==> src/rtl/lb4_cascade_ctrl.sv <==
// lb4_cascade_ctrl
//
// Command-driven sequencer for a cascade of 4-bit loadable up/down counter slices.
// A host issues LOAD / UP N / DOWN N / HALT commands. The block drives the shared
// slice controls and keeps a shadow copy of the count. When the shadow is known to
// match the cascade (after a LOAD), it checks Q and CO on every step and raises a
// sticky ERR flag if the cascade diverges.
//
// Ports
//   CK, RN          clock (rising edge), asynchronous active-low reset
//   CMD_VALID/READY command handshake; a command is taken on a CK edge with both high
//   CMD_OP          00 LOAD, 01 UP, 10 DOWN, 11 HALT
//   CMD_ARG         LOAD value, or step count N for UP/DOWN
//   CTR_SP          slice clock enable
//   CTR_SD          slice load select (1 = load CTR_D)
//   CTR_CON         direction (1 = up)
//   CTR_CI          carry-in to slice 0 (up: 1 steps, down: 0 steps)
//   CTR_D           parallel load data
//   CTR_Q, CTR_CO   cascade outputs and final carry-out
//   BUSY            high whenever the sequencer is not idle
//   DONE            one-cycle pulse when a command completes
//   TC              one-cycle pulse after a step taken from the terminal count
//   ERR, ERR_CLR    sticky mismatch flag and its synchronous clear
module lb4_cascade_ctrl #(
    parameter int unsigned SLICES = 4,
    localparam int unsigned W = 4 * SLICES
) (
    input  logic         CK,
    input  logic         RN,
    input  logic         CMD_VALID,
    output logic         CMD_READY,
    input  logic [1:0]   CMD_OP,
    input  logic [W-1:0] CMD_ARG,
    output logic         CTR_SP,
    output logic         CTR_SD,
    output logic         CTR_CON,
    output logic         CTR_CI,
    output logic [W-1:0] CTR_D,
    input  logic [W-1:0] CTR_Q,
    input  logic         CTR_CO,
    output logic         BUSY,
    output logic         DONE,
    output logic         TC,
    output logic         ERR,
    input  logic         ERR_CLR
);

    localparam logic [1:0] OpLoad = 2'b00;
    localparam logic [1:0] OpUp   = 2'b01;
    localparam logic [1:0] OpDown = 2'b10;
    localparam logic [1:0] OpHalt = 2'b11;

    typedef enum logic [1:0] {
        StIdle,
        StLoad,
        StRun,
        StFin
    } state_e;

    state_e         state_q, state_d;
    logic [W-1:0]   shadow_q, shadow_d;
    logic [W-1:0]   remaining_q, remaining_d;
    logic           synced_q, synced_d;
    logic           sp_q, sp_d;
    logic           sd_q, sd_d;
    logic           con_q, con_d;
    logic           ci_q, ci_d;
    logic [W-1:0]   d_q, d_d;
    logic           busy_q, busy_d;
    logic           done_q, done_d;
    logic           tc_q, tc_d;
    logic           err_q, err_d;

    logic           cmd_ready;
    logic           accept;
    logic           shadow_ones;
    logic           shadow_zero;
    logic           co_exp;
    logic           term;
    logic           mismatch;

    // Only HALT may interrupt a run; everything else waits for IDLE.
    always_comb begin
        cmd_ready = 1'b0;
        if (RN) begin
            unique case (state_q)
                StIdle:  cmd_ready = 1'b1;
                StRun:   cmd_ready = (CMD_OP == OpHalt);
                default: cmd_ready = 1'b0;
            endcase
        end
    end

    assign CMD_READY = cmd_ready;
    assign accept    = CMD_VALID & cmd_ready;

    // During a RUN cycle the cascade still shows the pre-step value, which the
    // shadow tracks, so CO expectations derive from the shadow directly.
    assign shadow_ones = &shadow_q;
    assign shadow_zero = ~|shadow_q;
    assign co_exp      = con_q ? shadow_ones : ~shadow_zero;
    assign term        = con_q ? shadow_ones : shadow_zero;

    always_comb begin
        mismatch = 1'b0;
        if (synced_q) begin
            if (state_q == StRun) begin
                mismatch = (CTR_Q != shadow_q) || (CTR_CO != co_exp);
            end else if (state_q == StFin) begin
                mismatch = (CTR_Q != shadow_q);
            end
        end
    end

    // Next-state and registered-output logic.
    always_comb begin
        state_d     = state_q;
        shadow_d    = shadow_q;
        remaining_d = remaining_q;
        synced_d    = synced_q;
        con_d       = con_q;
        ci_d        = ci_q;
        d_d         = d_q;

        unique case (state_q)
            StIdle: begin
                if (accept) begin
                    unique case (CMD_OP)
                        OpLoad: begin
                            d_d     = CMD_ARG;
                            state_d = StLoad;
                        end
                        OpUp, OpDown: begin
                            con_d       = (CMD_OP == OpUp);
                            ci_d        = (CMD_OP == OpUp);
                            remaining_d = CMD_ARG;
                            state_d     = (CMD_ARG == '0) ? StFin : StRun;
                        end
                        default: begin
                            state_d = StFin;
                        end
                    endcase
                end
            end
            StLoad: begin
                // The cascade captures d_q on this edge.
                shadow_d = d_q;
                synced_d = 1'b1;
                state_d  = StFin;
            end
            StRun: begin
                // SP is high this cycle, so the cascade steps on this edge even
                // when a HALT is accepted on it.
                shadow_d    = con_q ? (shadow_q + 1'b1) : (shadow_q - 1'b1);
                remaining_d = remaining_q - 1'b1;
                if (accept) begin
                    remaining_d = '0;
                    state_d     = StFin;
                end else if (remaining_q == W'(1)) begin
                    state_d = StFin;
                end
            end
            default: begin
                state_d = StIdle;
            end
        endcase

        sp_d   = (state_d == StLoad) || (state_d == StRun);
        sd_d   = (state_d == StLoad);
        busy_d = (state_d != StIdle);
        done_d = (state_d == StFin);
        tc_d   = (state_q == StRun) && term;
        // A fresh mismatch wins over a simultaneous clear.
        err_d  = mismatch | (err_q & ~ERR_CLR);
    end

    always_ff @(posedge CK or negedge RN) begin
        if (!RN) begin
            state_q     <= StIdle;
            shadow_q    <= '0;
            remaining_q <= '0;
            synced_q    <= 1'b0;
            sp_q        <= 1'b0;
            sd_q        <= 1'b0;
            con_q       <= 1'b1;
            ci_q        <= 1'b0;
            d_q         <= '0;
            busy_q      <= 1'b0;
            done_q      <= 1'b0;
            tc_q        <= 1'b0;
            err_q       <= 1'b0;
        end else begin
            state_q     <= state_d;
            shadow_q    <= shadow_d;
            remaining_q <= remaining_d;
            synced_q    <= synced_d;
            sp_q        <= sp_d;
            sd_q        <= sd_d;
            con_q       <= con_d;
            ci_q        <= ci_d;
            d_q         <= d_d;
            busy_q      <= busy_d;
            done_q      <= done_d;
            tc_q        <= tc_d;
            err_q       <= err_d;
        end
    end

    assign CTR_SP  = sp_q;
    assign CTR_SD  = sd_q;
    assign CTR_CON = con_q;
    assign CTR_CI  = ci_q;
    assign CTR_D   = d_q;
    assign BUSY    = busy_q;
    assign DONE    = done_q;
    assign TC      = tc_q;
    assign ERR     = err_q;

endmodule

==> config.mk <==
export PLATFORM = ihp-sg13g2
export DESIGN_NAME = lb4_cascade_ctrl
export DESIGN_NICKNAME = d
export VERILOG_FILES = /design/src/rtl/lb4_cascade_ctrl.sv
export SDC_FILE = /design/constraint.sdc
export NUM_CORES = 1
export LEC_CHECK = 0
export ABC_CLOCK_PERIOD_IN_PS = 1550
export BUFFER_PORTS_ARGS = -buffer_cell sg13g2_buf_2
export CORE_ASPECT_RATIO = 0.9
export CORE_MARGIN = 24
export CORE_UTILIZATION = 40
export DETAILED_ROUTE_END_ITERATION = 10
export SLEW_MARGIN = 20
export SYNTH_ARGS = -nofsm -noshare
export SYNTH_HDL_FRONTEND = slang
export SYNTH_SLANG_ARGS = --single-unit
==> constraint.sdc <==
create_clock -name CK -period 1.55 [get_ports CK]
set_input_delay 0.2325 -clock CK [delete_from_list [all_inputs] [get_ports CK]]
set_output_delay 0.2325 -clock CK [all_outputs]
set_load 0.02 [all_outputs]
==> impl_results.md, run 1 <==
- Wirelength per Cell: 30.1 µm
- Cell Area, Synth: around 0.0074 mm²
- Sw frac: a little under a third
- Slew headroom: 88.5%
- Status: complete, but fails checks
- Placeable Area: around 0.018 mm²
- Avg Inst Size Synth: approximately 16 µm²
- Clock sink count: 59
- RSZ-0062 raised after global routing: false
- CTS max path bufs: 2
- Hold Vio Cnt, Final: 0
- Crit-path max FO: 8
- Die Ht: 177 µm
- Tot Pwr: a little over 8000 µW
- Clock share of power: approximately a quarter
- Least-Margin Pin Slew: roughly 0.29 ns
- Syn. warnings: 1
- Diode count: 0
- Final nets: roughly 590
- Worst-Skew Late Latency: ~0.29 ns
- Max-fanout violation count: 1
- Max Fclk: 712 MHz
- DRT Wirelength: between 15000 and 20000 µm
- Rows: 33
- Worst setup SP type: flip-flop
- HP Class: in -> reg
- Period minus WS final: ~1.4 ns
- Crit Path Category: reg -> out
- Die X: approximately 190 µm
- Post-DP HPWL: between 10000 and 15000 µm
- Post-synth top flop: dfrbpq_1
- Boundary Pins: 64
- Post-DR vias/cell: between 6 and 7
- ANT nets after route: 0
- Vias in the first global route: about 3800
- Root Buffer: buf_8
- Overflow after GRT: 0
- MaxCap Viol Count: 0
- Failing checks: max-fanout violations
- Slew Viols, Final: 0
- Synth Instances: 460
- RD Place Congestion: approximately 0.52
- Leakage: between 0.6 and 0.7 µW
- Setup TNS: 0 ns
- Clk_skew: between 0.01 and 0.015 ns
- IO Port Bufs: 63
- Largest net degree at the start of global routing: 17
- First-pass detailed-route iteration total: 4
- Logic pwr share: between 30% and 40%
- Clock transition at path regs: around 0.030 ns
- Sequential share of power: between 40% and 50%
- Synthesized Nets: 499
- Synth-to-layout area growth: 15.0%
- Initial DRC Count: between 200 and 250
- # setup viols final: 0
- Final Instance Area: 0.00846 mm²
- Required @ worst endpoint: 1.32 ns
- Critical path capture point type: primary output
- Switch Pwr: 2520 µW
- First-pass GRT wire length: 26100 µm
- Final period util: 90.6%
- Well Taps: 0
- Seq cells post-synth: 59
- Pint: around 5700 µW
- Fraction of layout cells with a size suffix above 1: between 15 and 20%
- Setup bufs post-CTS: 0
- Peak VDD IR: between 8 and 9 mV
- CTS tree: built
- H-tree depth: 4
- R2r setup slk: 0.21 ns
- Sequential area share after synthesis: 39.3%
- Antenna violations before repair: 0
- Distinct cells, synth: 36
- CTS buffer count: 17
- GRT Util Overall: under 10%
- PwrDens: roughly 980 mW/mm²
- Worst Path Arrival: about 1.2 ns
- Initial Util: 41.4%
- Die area: between 0.03 and 0.04 mm²
- Post-DP Area: 0.00768 mm²
- Vias: approximately 3700
- # DRC: 0
-- final timing paths --
| kind | startpoint | endpoint | cells past startpoint |
|---|---|---|---|
| min in group asynchronous | RN | remaining_q[3]$_DFFE_PN0P_ | 2 |
| hold reg to reg | synced_q$_DFFE_PN0P_ | synced_q$_DFFE_PN0P_ | 1 |
| setup reg to reg | remaining_q[6]$_DFFE_PN0P_ | remaining_q[14]$_DFFE_PN0P_ | 6 |
| max in group asynchronous | RN | CTR_D[3]$_DFFE_PN0P_ | 5 |
| setup / recovery | state_q[0]$_DFF_PN0_ | CMD_READY | 4 |
| hold / removal | CMD_ARG[4] | CTR_D[4]$_DFFE_PN0P_ | 2 |
-- state kept, by name (all words and copies together), names as in the netlist --
register     cells
CTR_D           16
remaining_q     16
shadow_q        16
state_q          2
BUSY             1
CTR_CI           1
CTR_CON          1
CTR_SD           1
CTR_SP           1
DONE             1
ERR              1
TC               1
synced_q         1
-- timing repair --
item,4_1_cts,5_1_grt
hold buffers,0,0
gates resized for setup,0,1
hold endpoints to repair,0,0
setup endpoints to repair,0,1
-- kinds of logic after synthesis --
group / Yosys count / synth area share, %
AND/OR/NAND/NOR: 177 / 23.5
AO/OA/AOI/OAI: 101 / 13.7
buffers and inverters: 62 / 9.87
flip-flops: 59 / 39.3
multiplexers: 32 / 7.89
XOR/XNOR: 29 / 5.72
-- synthesized netlist by cell type, drive strengths merged, types with 14 or more instances --
master	number	area, µm²
mux2	32	581
nor2	27	207
a22oi	20	217
buf	46	635
nand2	31	229
dfrbpq	59	2890
xor2	22	319
nor3	14	134
nor4	25	305
a21oi	20	181
nand3	18	163
inv	16	90.7
o21ai	47	426
nand4	14	152
-- placed cells by master, fill, tap and decap left out, types with 2 or more instances in the layout --
master	synthesis	routed
xnor2_1	7	7
nor2_2	3	3
buf_2	14	67
or3_1	4	4
xor2_1	22	22
or2_1	2	2
a21o_1	10	10
inv_1	14	19
or4_1	5	5
nand3_1	18	18
and4_1	6	6
nand3b_1	2	2
buf_1	12	49
a22oi_1	20	20
dfrbpq_1	59	59
a221oi_1	4	4
nand2_1	30	30
nor2b_1	5	5
nand4_1	14	14
and2_1	10	10
nor4_1	22	22
a21oi_1	20	20
nand2b_1	9	9
nor2_1	24	24
o21ai_1	47	47
nor4_2	3	3
mux2_1	32	32
inv_2	2	2
and3_1	4	4
buf_16	1	16
nor3_1	13	13
-- through the flow --
stage,setup WS (ns),hold slack [ns],util (%),instances
after detailed placement,0.185,0.292,43.2,530
after global routing,0.0291,0.120,47.6,552
after floorplan,0.444,0.274,-,460
after global placement,0.217,0.284,43.2,530
after CTS,0.0682,0.141,47.6,552
final,0.146,0.155,47.6,552
-- layout make-up --
class,instances,area [µm²]
clock buffer,17,749
clock inverter,5,27.2
fill,1066,9320
inverter,16,90.7
multi-input combinational,339,3740
sequential,59,2890
timing repair buffer,116,963
-- per-layer routing --
metal,routed length [µm],vias up,global-route usage [%]
Metal1,-,1878,-
Metal2,8270,1724,16.0
Metal3,7820,117,11.5
Metal4,520,4,0.0665
Metal5,27,-,0
-- critical path: stages, from the launching register on --
cell and delay, ns:
dfrbpq_1 0.24, nand2b_1 0.12, a21oi_1 0.20, buf_2 0.20, buf_2 0.13
-- power groups by stage --
stage | Sequential [µW] | Clock, µW | Combinational [µW]
after floorplan | 3390 | 0 | 2140
after global placement | 3560 | 0 | 2510
after detailed placement | 3570 | 0 | 2560
after CTS | 3560 | 2150 | 2570
after global routing | 3650 | 2220 | 2850
final | 3560 | 2130 | 2580
(Power assumes the default switching activity.)
==> run 2, diff against run 1 <==
--- a/config.mk
+++ b/config.mk
@@ -5,7 +5,7 @@
 export SDC_FILE = /design/constraint.sdc
 export NUM_CORES = 1
 export LEC_CHECK = 0
-export ABC_CLOCK_PERIOD_IN_PS = 1550
+export ABC_CLOCK_PERIOD_IN_PS = 1100
 export BUFFER_PORTS_ARGS = -buffer_cell sg13g2_buf_2
 export CORE_ASPECT_RATIO = 0.9
 export CORE_MARGIN = 24
==> constraint.sdc (replaced) <==
create_clock -name CK -period 1.1 [get_ports CK]
set_input_delay 0.165 -clock CK [delete_from_list [all_inputs] [get_ports CK]]
set_output_delay 0.165 -clock CK [all_outputs]
set_load 0.02 [all_outputs]
==> run 2 against run 1 <==
Net effect: the run ends with max-fanout violations, negative setup slack unresolved; worst setup slack got worse by 0.22 ns; clock skew fell by 0.0090 ns; clock power rose by 42%; count of clock-buffer cells in the layout did not move; combinational power rose by 85%; register-to-register slack got worse by 0.28 ns; cell area rose by 17%; cell count rose by 24%; flip-flop and latch count did not move; sequential share of layout area fell by 4.6 points; non-clock buffer count rose by 134; via count rose by 15%; critical path type is now reg -> reg.
==> impl_results.md, run 2 (synthesized netlist as in run 1, its figures left out) <==
- Initial Util: 41.4% (unchanged)
- First-pass GRT wire length: 28100 µm (was 26100 µm)
- Worst setup SP type: flip-flop (unchanged)
- Slowest cell delay on critical path: 0.22 ns (was 0.24 ns)
- Clock transition at path regs: 0.03 ns (about the same)
- Vias: 4289 (was 3723)
- Largest net degree at the start of global routing: 17 (unchanged)
- Period minus WS final: 1.17 ns
- Post-DP Area: 0.00851 mm² (was 0.00768 mm²)
- Setup TNS: -0.471 ns (was 0 ns)
- Max Fclk: between 800 and 900 MHz
- Final period util: 107%
- Boundary Pins: 64 (unchanged)
- Peak VDD IR: 22.5 mV (was 8.35 mV)
- Overflow after GRT: 0 (unchanged)
- CTS max path bufs: 2 (unchanged)
- Crit Path Category: reg -> reg (was reg -> out)
- Leakage: 0.562 µW (was 0.630 µW)
- RD Place Congestion: 0.519 (was 0.521)
- First-pass detailed-route iteration total: 5 (was 4)
- Status: complete, but fails checks (unchanged)
- Fraction of layout cells with a size suffix above 1: 26.7% (was 17.2%)
- CTS tree: built (unchanged)
- # fillers: 988 (was 1066)
- Clk_skew: 0.00295 ns (was 0.0119 ns)
- Vias in the first global route: 4259 (was 3816)
- H-tree depth: 4 (unchanged)
- CP max-delay cell: dfrbpq_2 (was dfrbpq_1)
- Die X: 191 µm (unchanged)
- Clock share of power: 23.7% (was 25.8%)
- DRT Wirelength: 18900 µm (was 16600 µm)
- Clock sink count: 59 (unchanged)
- Die Ht: 177 µm (unchanged)
- Logic pwr share: 37.5% (was 31.2%)
- Well Taps: 0 (unchanged)
- Synth-to-layout area growth: 34.5% (was 15.0%)
- Sequential share of power: 38.8% (was 43.0%)
- # setup viols final: 13 (was 0)
- Rows: 33 (unchanged)
- Hold depth: 2 (unchanged)
- FF-to-FF End: shadow_q[8]$_DFFE_PN0P_ (was remaining_q[14]$_DFFE_PN0P_)
- # DRC: 0 (unchanged)
- Slew Viols, Final: 0 (unchanged)
- Placeable Area: 0.0178 mm² (unchanged)
- Sw frac: 30.9% (was 30.4%)
- Switch Pwr: 3940 µW (was 2520 µW)
- Final nets: 722 (was 588)
- Final WS setup: -0.0741 ns (was 0.146 ns)
- Core Util, Final: 55.7% (was 47.6%)
- Antenna violations before repair: 0 (unchanged)
- Most frequent cells in the layout: buf_1, buf_2, o21ai_1 (was buf_2, dfrbpq_1, buf_1)
- Diode count: 0 (unchanged)
- Worst Hold Path EP: CTR_CI$_DFFE_PN0P_ (was CTR_D[4]$_DFFE_PN0P_)
- Pre-CTS WS: -0.0754 ns (was 0.185 ns)
- Crit-path max FO: 8 (unchanged)
- Wirelength per Cell: 27.5 µm (was 30.1 µm)
- Initial DRC Count: 272 (was 234)
- Die area: 0.0337 mm² (unchanged)
- Failing checks: max-fanout violations, negative setup slack (was max-fanout violations)
- Worst-Skew Late Latency: 0.29 ns (about the same)
- CTS buffer count: 17 (unchanged)
- Pint: 8800 µW (was 5750 µW)
- Most common cell after layout, fill and taps aside: buf_1 (was buf_2)
- ANT nets after route: 0 (unchanged)
- Required @ worst endpoint: 1.27 ns (was 1.32 ns)
- Hold Vio Cnt, Final: 0 (unchanged)
- Final Instance Area: 0.00990 mm² (was 0.00846 mm²)
- Hold Crit Start: CMD_OP[0] (was CMD_ARG[4])
- Slew headroom: 90.1% (was 88.5%)
- Least-Margin Pin Slew: 0.248 ns (was 0.289 ns)
- Min Hold Slack: 0.0998 ns (was 0.155 ns)
- Root Buffer: buf_8 (unchanged)
- Max-fanout violation count: 1 (unchanged)
- Worst reg-to-reg path cell count: 6 (unchanged)
- Critical R2R Launch: shadow_q[0]$_DFFE_PN0P_ (was remaining_q[6]$_DFFE_PN0P_)
- R2r setup slk: -0.07 ns (was 0.21 ns)
- RSZ-0062 raised after global routing: true (was false)
- Critical path capture point type: flip-flop (was primary output)
- Post-DP HPWL: 14400 µm (was 13300 µm)
- IO Port Bufs: 63 (unchanged)
- PwrDens: 1290 mW/mm² (was 977 mW/mm²)
- GRT Util Overall: 7.32% (was 6.77%)
- Post-DR vias/cell: 6.25 (was 6.74)
- Worst Path Arrival: 1.35 ns (was 1.17 ns)
- MaxCap Viol Count: 0 (unchanged)
- HP Class: in -> reg (unchanged)
- Critical Path, Cell by Cell: or3_2 > buf_1 > nor3_2 > o21ai_1 > xnor2_1 > mux2_1 (was nand2b_1 > a21oi_1 > buf_2 > buf_2)
-- run 2: through the flow --
step | power [µW] | std cells
final | 12700 | 686
after global routing | 13400 | 686
after CTS | 12400 | 663
after detailed placement | 9160 | 630
after global placement | 9050 | 630
after floorplan | 7790 | 460
-- run 2: routing by layer --
| layer | wire length [µm] | vias up | track usage, % | share of wire [%] |
|---|---|---|---|---|
| Metal3 | 8200 | 175 | 11.8 | 43 |
| Metal1 | - | 2159 | - | - |
| Metal4 | 898 | 4 | 0.0665 | 4.8 |
| Metal5 | 24 | - | 0 | 0.13 |
| Metal2 | 9760 | 1951 | 18.1 | 52 |
-- run 2: what timing repair did --
item | 4_1_cts | 5_1_grt
setup buffers | 11 | 24
endpoints found under the setup margin | 37 | 52
pin swaps | 8 | 30
hold buffers | 0 | 0
gates resized for setup | 28 | 44
-- run 2: worst max path at each step --
| stage | end | startpoint | slack (ns) | cells past startpoint |
|---|---|---|---|---|
| 2_1_floorplan | shadow_q[11]$_DFFE_PN0P_ | shadow_q[7]$_DFFE_PN0P_ | 0.01 | 5 |
| 3_3_place_gp | shadow_q[6]$_DFFE_PN0P_ | RN | -0.04 | 4 |
| 3_5_place_dp | ERR$_DFF_PN0_ | shadow_q[5]$_DFFE_PN0P_ | -0.08 | 6 |
| 4_1_cts | shadow_q[11]$_DFFE_PN0P_ | shadow_q[2]$_DFFE_PN0P_ | -0.01 | 4 |
| 5_1_grt | shadow_q[8]$_DFFE_PN0P_ | shadow_q[0]$_DFFE_PN0P_ | -0.13 | 6 |
| 6_report | shadow_q[8]$_DFFE_PN0P_ | shadow_q[0]$_DFFE_PN0P_ | -0.07 | 6 |
-- run 2: power groups by stage --
stage / Combinational (µW) / Sequential, µW / Clock (µW)
detailed placement: 4260 / 4890 / 0
finish: 4780 / 4940 / 3020
floorplan: 3020 / 4770 / 0
global placement: 4190 / 4860 / 0
CTS: 4390 / 4920 / 3040
global route: 5220 / 5040 / 3150
-- run 2: cell type report --
class	instances	area, µm²	share of cell area, %
Clock buffer	17	749	7.57
Clock inverter	5	27.2	0.275
Inverter	16	92.5	0.935
Multi-Input combinational cell	339	3960	40.0
Sequential cell	59	2920	29.5
Timing Repair Buffer	250	2150	21.7
-- run 2: critical path, delay by kind of cell (launching register included) --
family                    cells  cell delay, ns
and+or+nand+nor               2            0.41
DFF                           1            0.22
muxes                         1            0.12
AOI/OAI and AO/OA             1            0.11
xor gates and xnor gates      1            0.11
buffers and inverters         1            0.09
==> run 3, diff against run 2 <==
--- a/config.mk
+++ b/config.mk
@@ -5,7 +5,7 @@
 export SDC_FILE = /design/constraint.sdc
 export NUM_CORES = 1
 export LEC_CHECK = 0
-export ABC_CLOCK_PERIOD_IN_PS = 1100
+export ABC_CLOCK_PERIOD_IN_PS = 1150
 export BUFFER_PORTS_ARGS = -buffer_cell sg13g2_buf_2
 export CORE_ASPECT_RATIO = 0.9
 export CORE_MARGIN = 24
==> constraint.sdc (replaced) <==
create_clock -name CK -period 1.15 [get_ports CK]
set_input_delay 0.1725 -clock CK [delete_from_list [all_inputs] [get_ports CK]]
set_output_delay 0.1725 -clock CK [all_outputs]
set_load 0.02 [all_outputs]
==> run 3 against run 2 <==
Net effect: the run ends with max-fanout violations unresolved; die area stayed put; routed wire length decreased by 3.5%; via count shrank 3.5%; clock power fell by 5%; clock skew about the same; cell count decreased by 4.8%; sequential power decreased by 4%; critical endpoint is now shadow_q[11]$_DFFE_PN0P_; cell area shrank 3.3%; worst setup slack gained 0.084 ns.
==> impl_results.md, run 3 (synthesized netlist as in run 1, its figures left out) <==
- HP Class: in -> reg (unchanged)
- Layer with the highest usage: Metal2 (unchanged)
- Pre-CTS WS: -0.0618 ns (was -0.0754 ns)
- Die X: 191 µm (unchanged)
- Status: complete, but fails checks (unchanged)
- Final nets: 689 (was 722)
- Core Util, Final: 53.8% (was 55.7%)
- H-tree depth: 4 (unchanged)
- Leakage: 0.582 µW (was 0.562 µW)
- Fraction of layout cells with a size suffix above 1: 23.7% (was 26.7%)
- Well Taps: 0 (unchanged)
- Largest net degree at the start of global routing: 17 (unchanged)
- GR Layer Usage Metal2: 17.7% (was 18.1%)
- Worst-Skew Late Latency: 0.29 ns (about the same)
- Post-DP HPWL: 14200 µm (was 14400 µm)
- Post-DR vias/cell: 6.34 (was 6.25)
- CTS max path bufs: 2 (unchanged)
- Crit Path Category: reg -> reg (unchanged)
- Die area: 0.0337 mm² (unchanged)
- Boundary Pins: 64 (unchanged)
- CTS buffer count: 17 (unchanged)
- Worst setup SP type: flip-flop (unchanged)
- Final WS setup: 0.00974 ns (was -0.0741 ns)
- DRT Wirelength: 18200 µm (was 18900 µm)
- # DRC: 0 (unchanged)
- Most common cell after layout, fill and taps aside: buf_1 (unchanged)
- Slew Viols, Final: 0 (unchanged)
- Clock transition at path regs: 0.03 ns (about the same)
- Die Ht: 177 µm (unchanged)
- Rows: 33 (unchanged)
- Failing checks: max-fanout violations (was max-fanout violations, negative setup slack)
- RSZ-0062 raised after global routing: true (unchanged)
- Vias in the first global route: 4168 (was 4259)
- CTS tree: built (unchanged)
- Clk_skew: 0.00338 ns (was 0.00295 ns)
- Tot Pwr: 11900 µW (was 12700 µW)
- Final period util: 99.2% (was 107%)
- Root Buffer: buf_8 (unchanged)
- Overflow after GRT: 0 (unchanged)
- Wirelength per Cell: 27.9 µm (was 27.5 µm)
- First-pass GRT wire length: 27700 µm (was 28100 µm)
- Diode count: 0 (unchanged)
- Placeable Area: 0.0178 mm² (unchanged)
- Period minus WS final: 1.14 ns (was 1.17 ns)
- Antenna violations before repair: 0 (unchanged)
- Most frequent cells in the layout: buf_1, buf_2, o21ai_1 (unchanged)
- Worst Path Arrival: 1.30 ns (was 1.35 ns)
- DP Cell Count: 607 (was 630)
- Max-fanout violation count: 1 (unchanged)
- Peak VDD IR: 14.4 mV (was 22.5 mV)
- Crit-path max FO: 7 (was 8)
- GR Util Metal3: 11.7% (was 11.8%)
- Required @ worst endpoint: 1.31 ns (was 1.27 ns)
- Metal4 Track Usage GR: 0.0797% (was 0.0665%)
- MaxCap Viol Count: 0 (unchanged)
- Initial Util: 41.4% (unchanged)
- PwrDens: 1250 mW/mm² (was 1290 mW/mm²)
- Hold Vio Cnt, Final: 0 (unchanged)
- Initial DRC Count: 175 (was 272)
- Least-Margin Pin Slew: 0.254 ns (was 0.248 ns)
- Max Fclk: 877 MHz (was 852 MHz)
- # setup viols final: 0 (was 13)
- IO Port Bufs: 63 (unchanged)
- Synth-to-layout area growth: 30.1% (was 34.5%)
- Critical path capture point type: flip-flop (unchanged)
- First-pass detailed-route iteration total: 4 (was 5)
- ANT nets after route: 0 (unchanged)
- GRT Util Overall: 7.19% (was 7.32%)
- Hold_buf cts: 0 (unchanged)
- Vias: 4139 (was 4289)
- Slew headroom: 89.9% (was 90.1%)
- Non-filler cells, final: 653 (was 686)
- Clock sink count: 59 (unchanged)
- RD Place Congestion: 0.525 (was 0.519)
run 3: layout make-up:
class,instances,area (µm²)
sequential,59,2920
clock buffer,17,749
inverter,16,92.5
timing repair buffer,217,1910
clock inverter,5,27.2
multi-input combinational,339,3880
fill,981,8210
run 3: per-layer routing:
metal / wire length, µm / part of all wire, %
Metal2: 9190 / 50
Metal3: 8250 / 45
Metal4: 784 / 4.3
Metal5: 3 / 0.016
run 3: worst paths after layout:
kind                            cells after the start                       end                     from  slack [ns]
worst max-delay path                                6  shadow_q[11]$_DFFE_PN0P_  shadow_q[6]$_DFFE_PN0P_        0.01
worst min-delay path                                2       CTR_CON$_DFFE_PN1P_                CMD_OP[0]        0.08
worst max register to register                      6  shadow_q[11]$_DFFE_PN0P_  shadow_q[6]$_DFFE_PN0P_        0.01
worst min register to register                      1      synced_q$_DFFE_PN0P_     synced_q$_DFFE_PN0P_        0.30
max in group asynchronous                           4   shadow_q[4]$_DFFE_PN0P_                       RN        0.39
min in group asynchronous                           2      state_q[0]$_DFF_PN0_                       RN        0.27
run 3: critical path: stages, from the launching register on:
cell and delay (ns):
dfrbpq_2 0.21, or4_1 0.26, or4_1 0.25, buf_1 0.09
buf_1 0.06, a21oi_1 0.07, a221oi_1 0.05
run 3: stage by stage:
| step | instance area, µm² | hold slack, ns | TNS, ns |
|---|---|---|---|
| floorplan | 7360 | 0.270 | 0 |
| detailed placement | 8320 | 0.289 | -0.223 |
| global route | 9570 | 0.0659 | -0.240 |
| global placement | 8320 | 0.285 | -0.0164 |
| CTS | 9160 | 0.0672 | 0 |
| finish | 9570 | 0.0787 | 0 |
run 3: power breakdown:
| part | internal (µW) | switching (µW) | total (µW) |
|---|---|---|---|
| sequential | 4100 | 653 | 4760 |
| clock | 2090 | 782 | 2870 |
| combinational | 2100 | 2210 | 4310 |
run 3: repair_timing:
action,CTS,global route
gates cloned,0,0
setup buffers,0,24
gates resized for setup,15,39
pin swaps,2,18
endpoints found under the setup margin,14,40
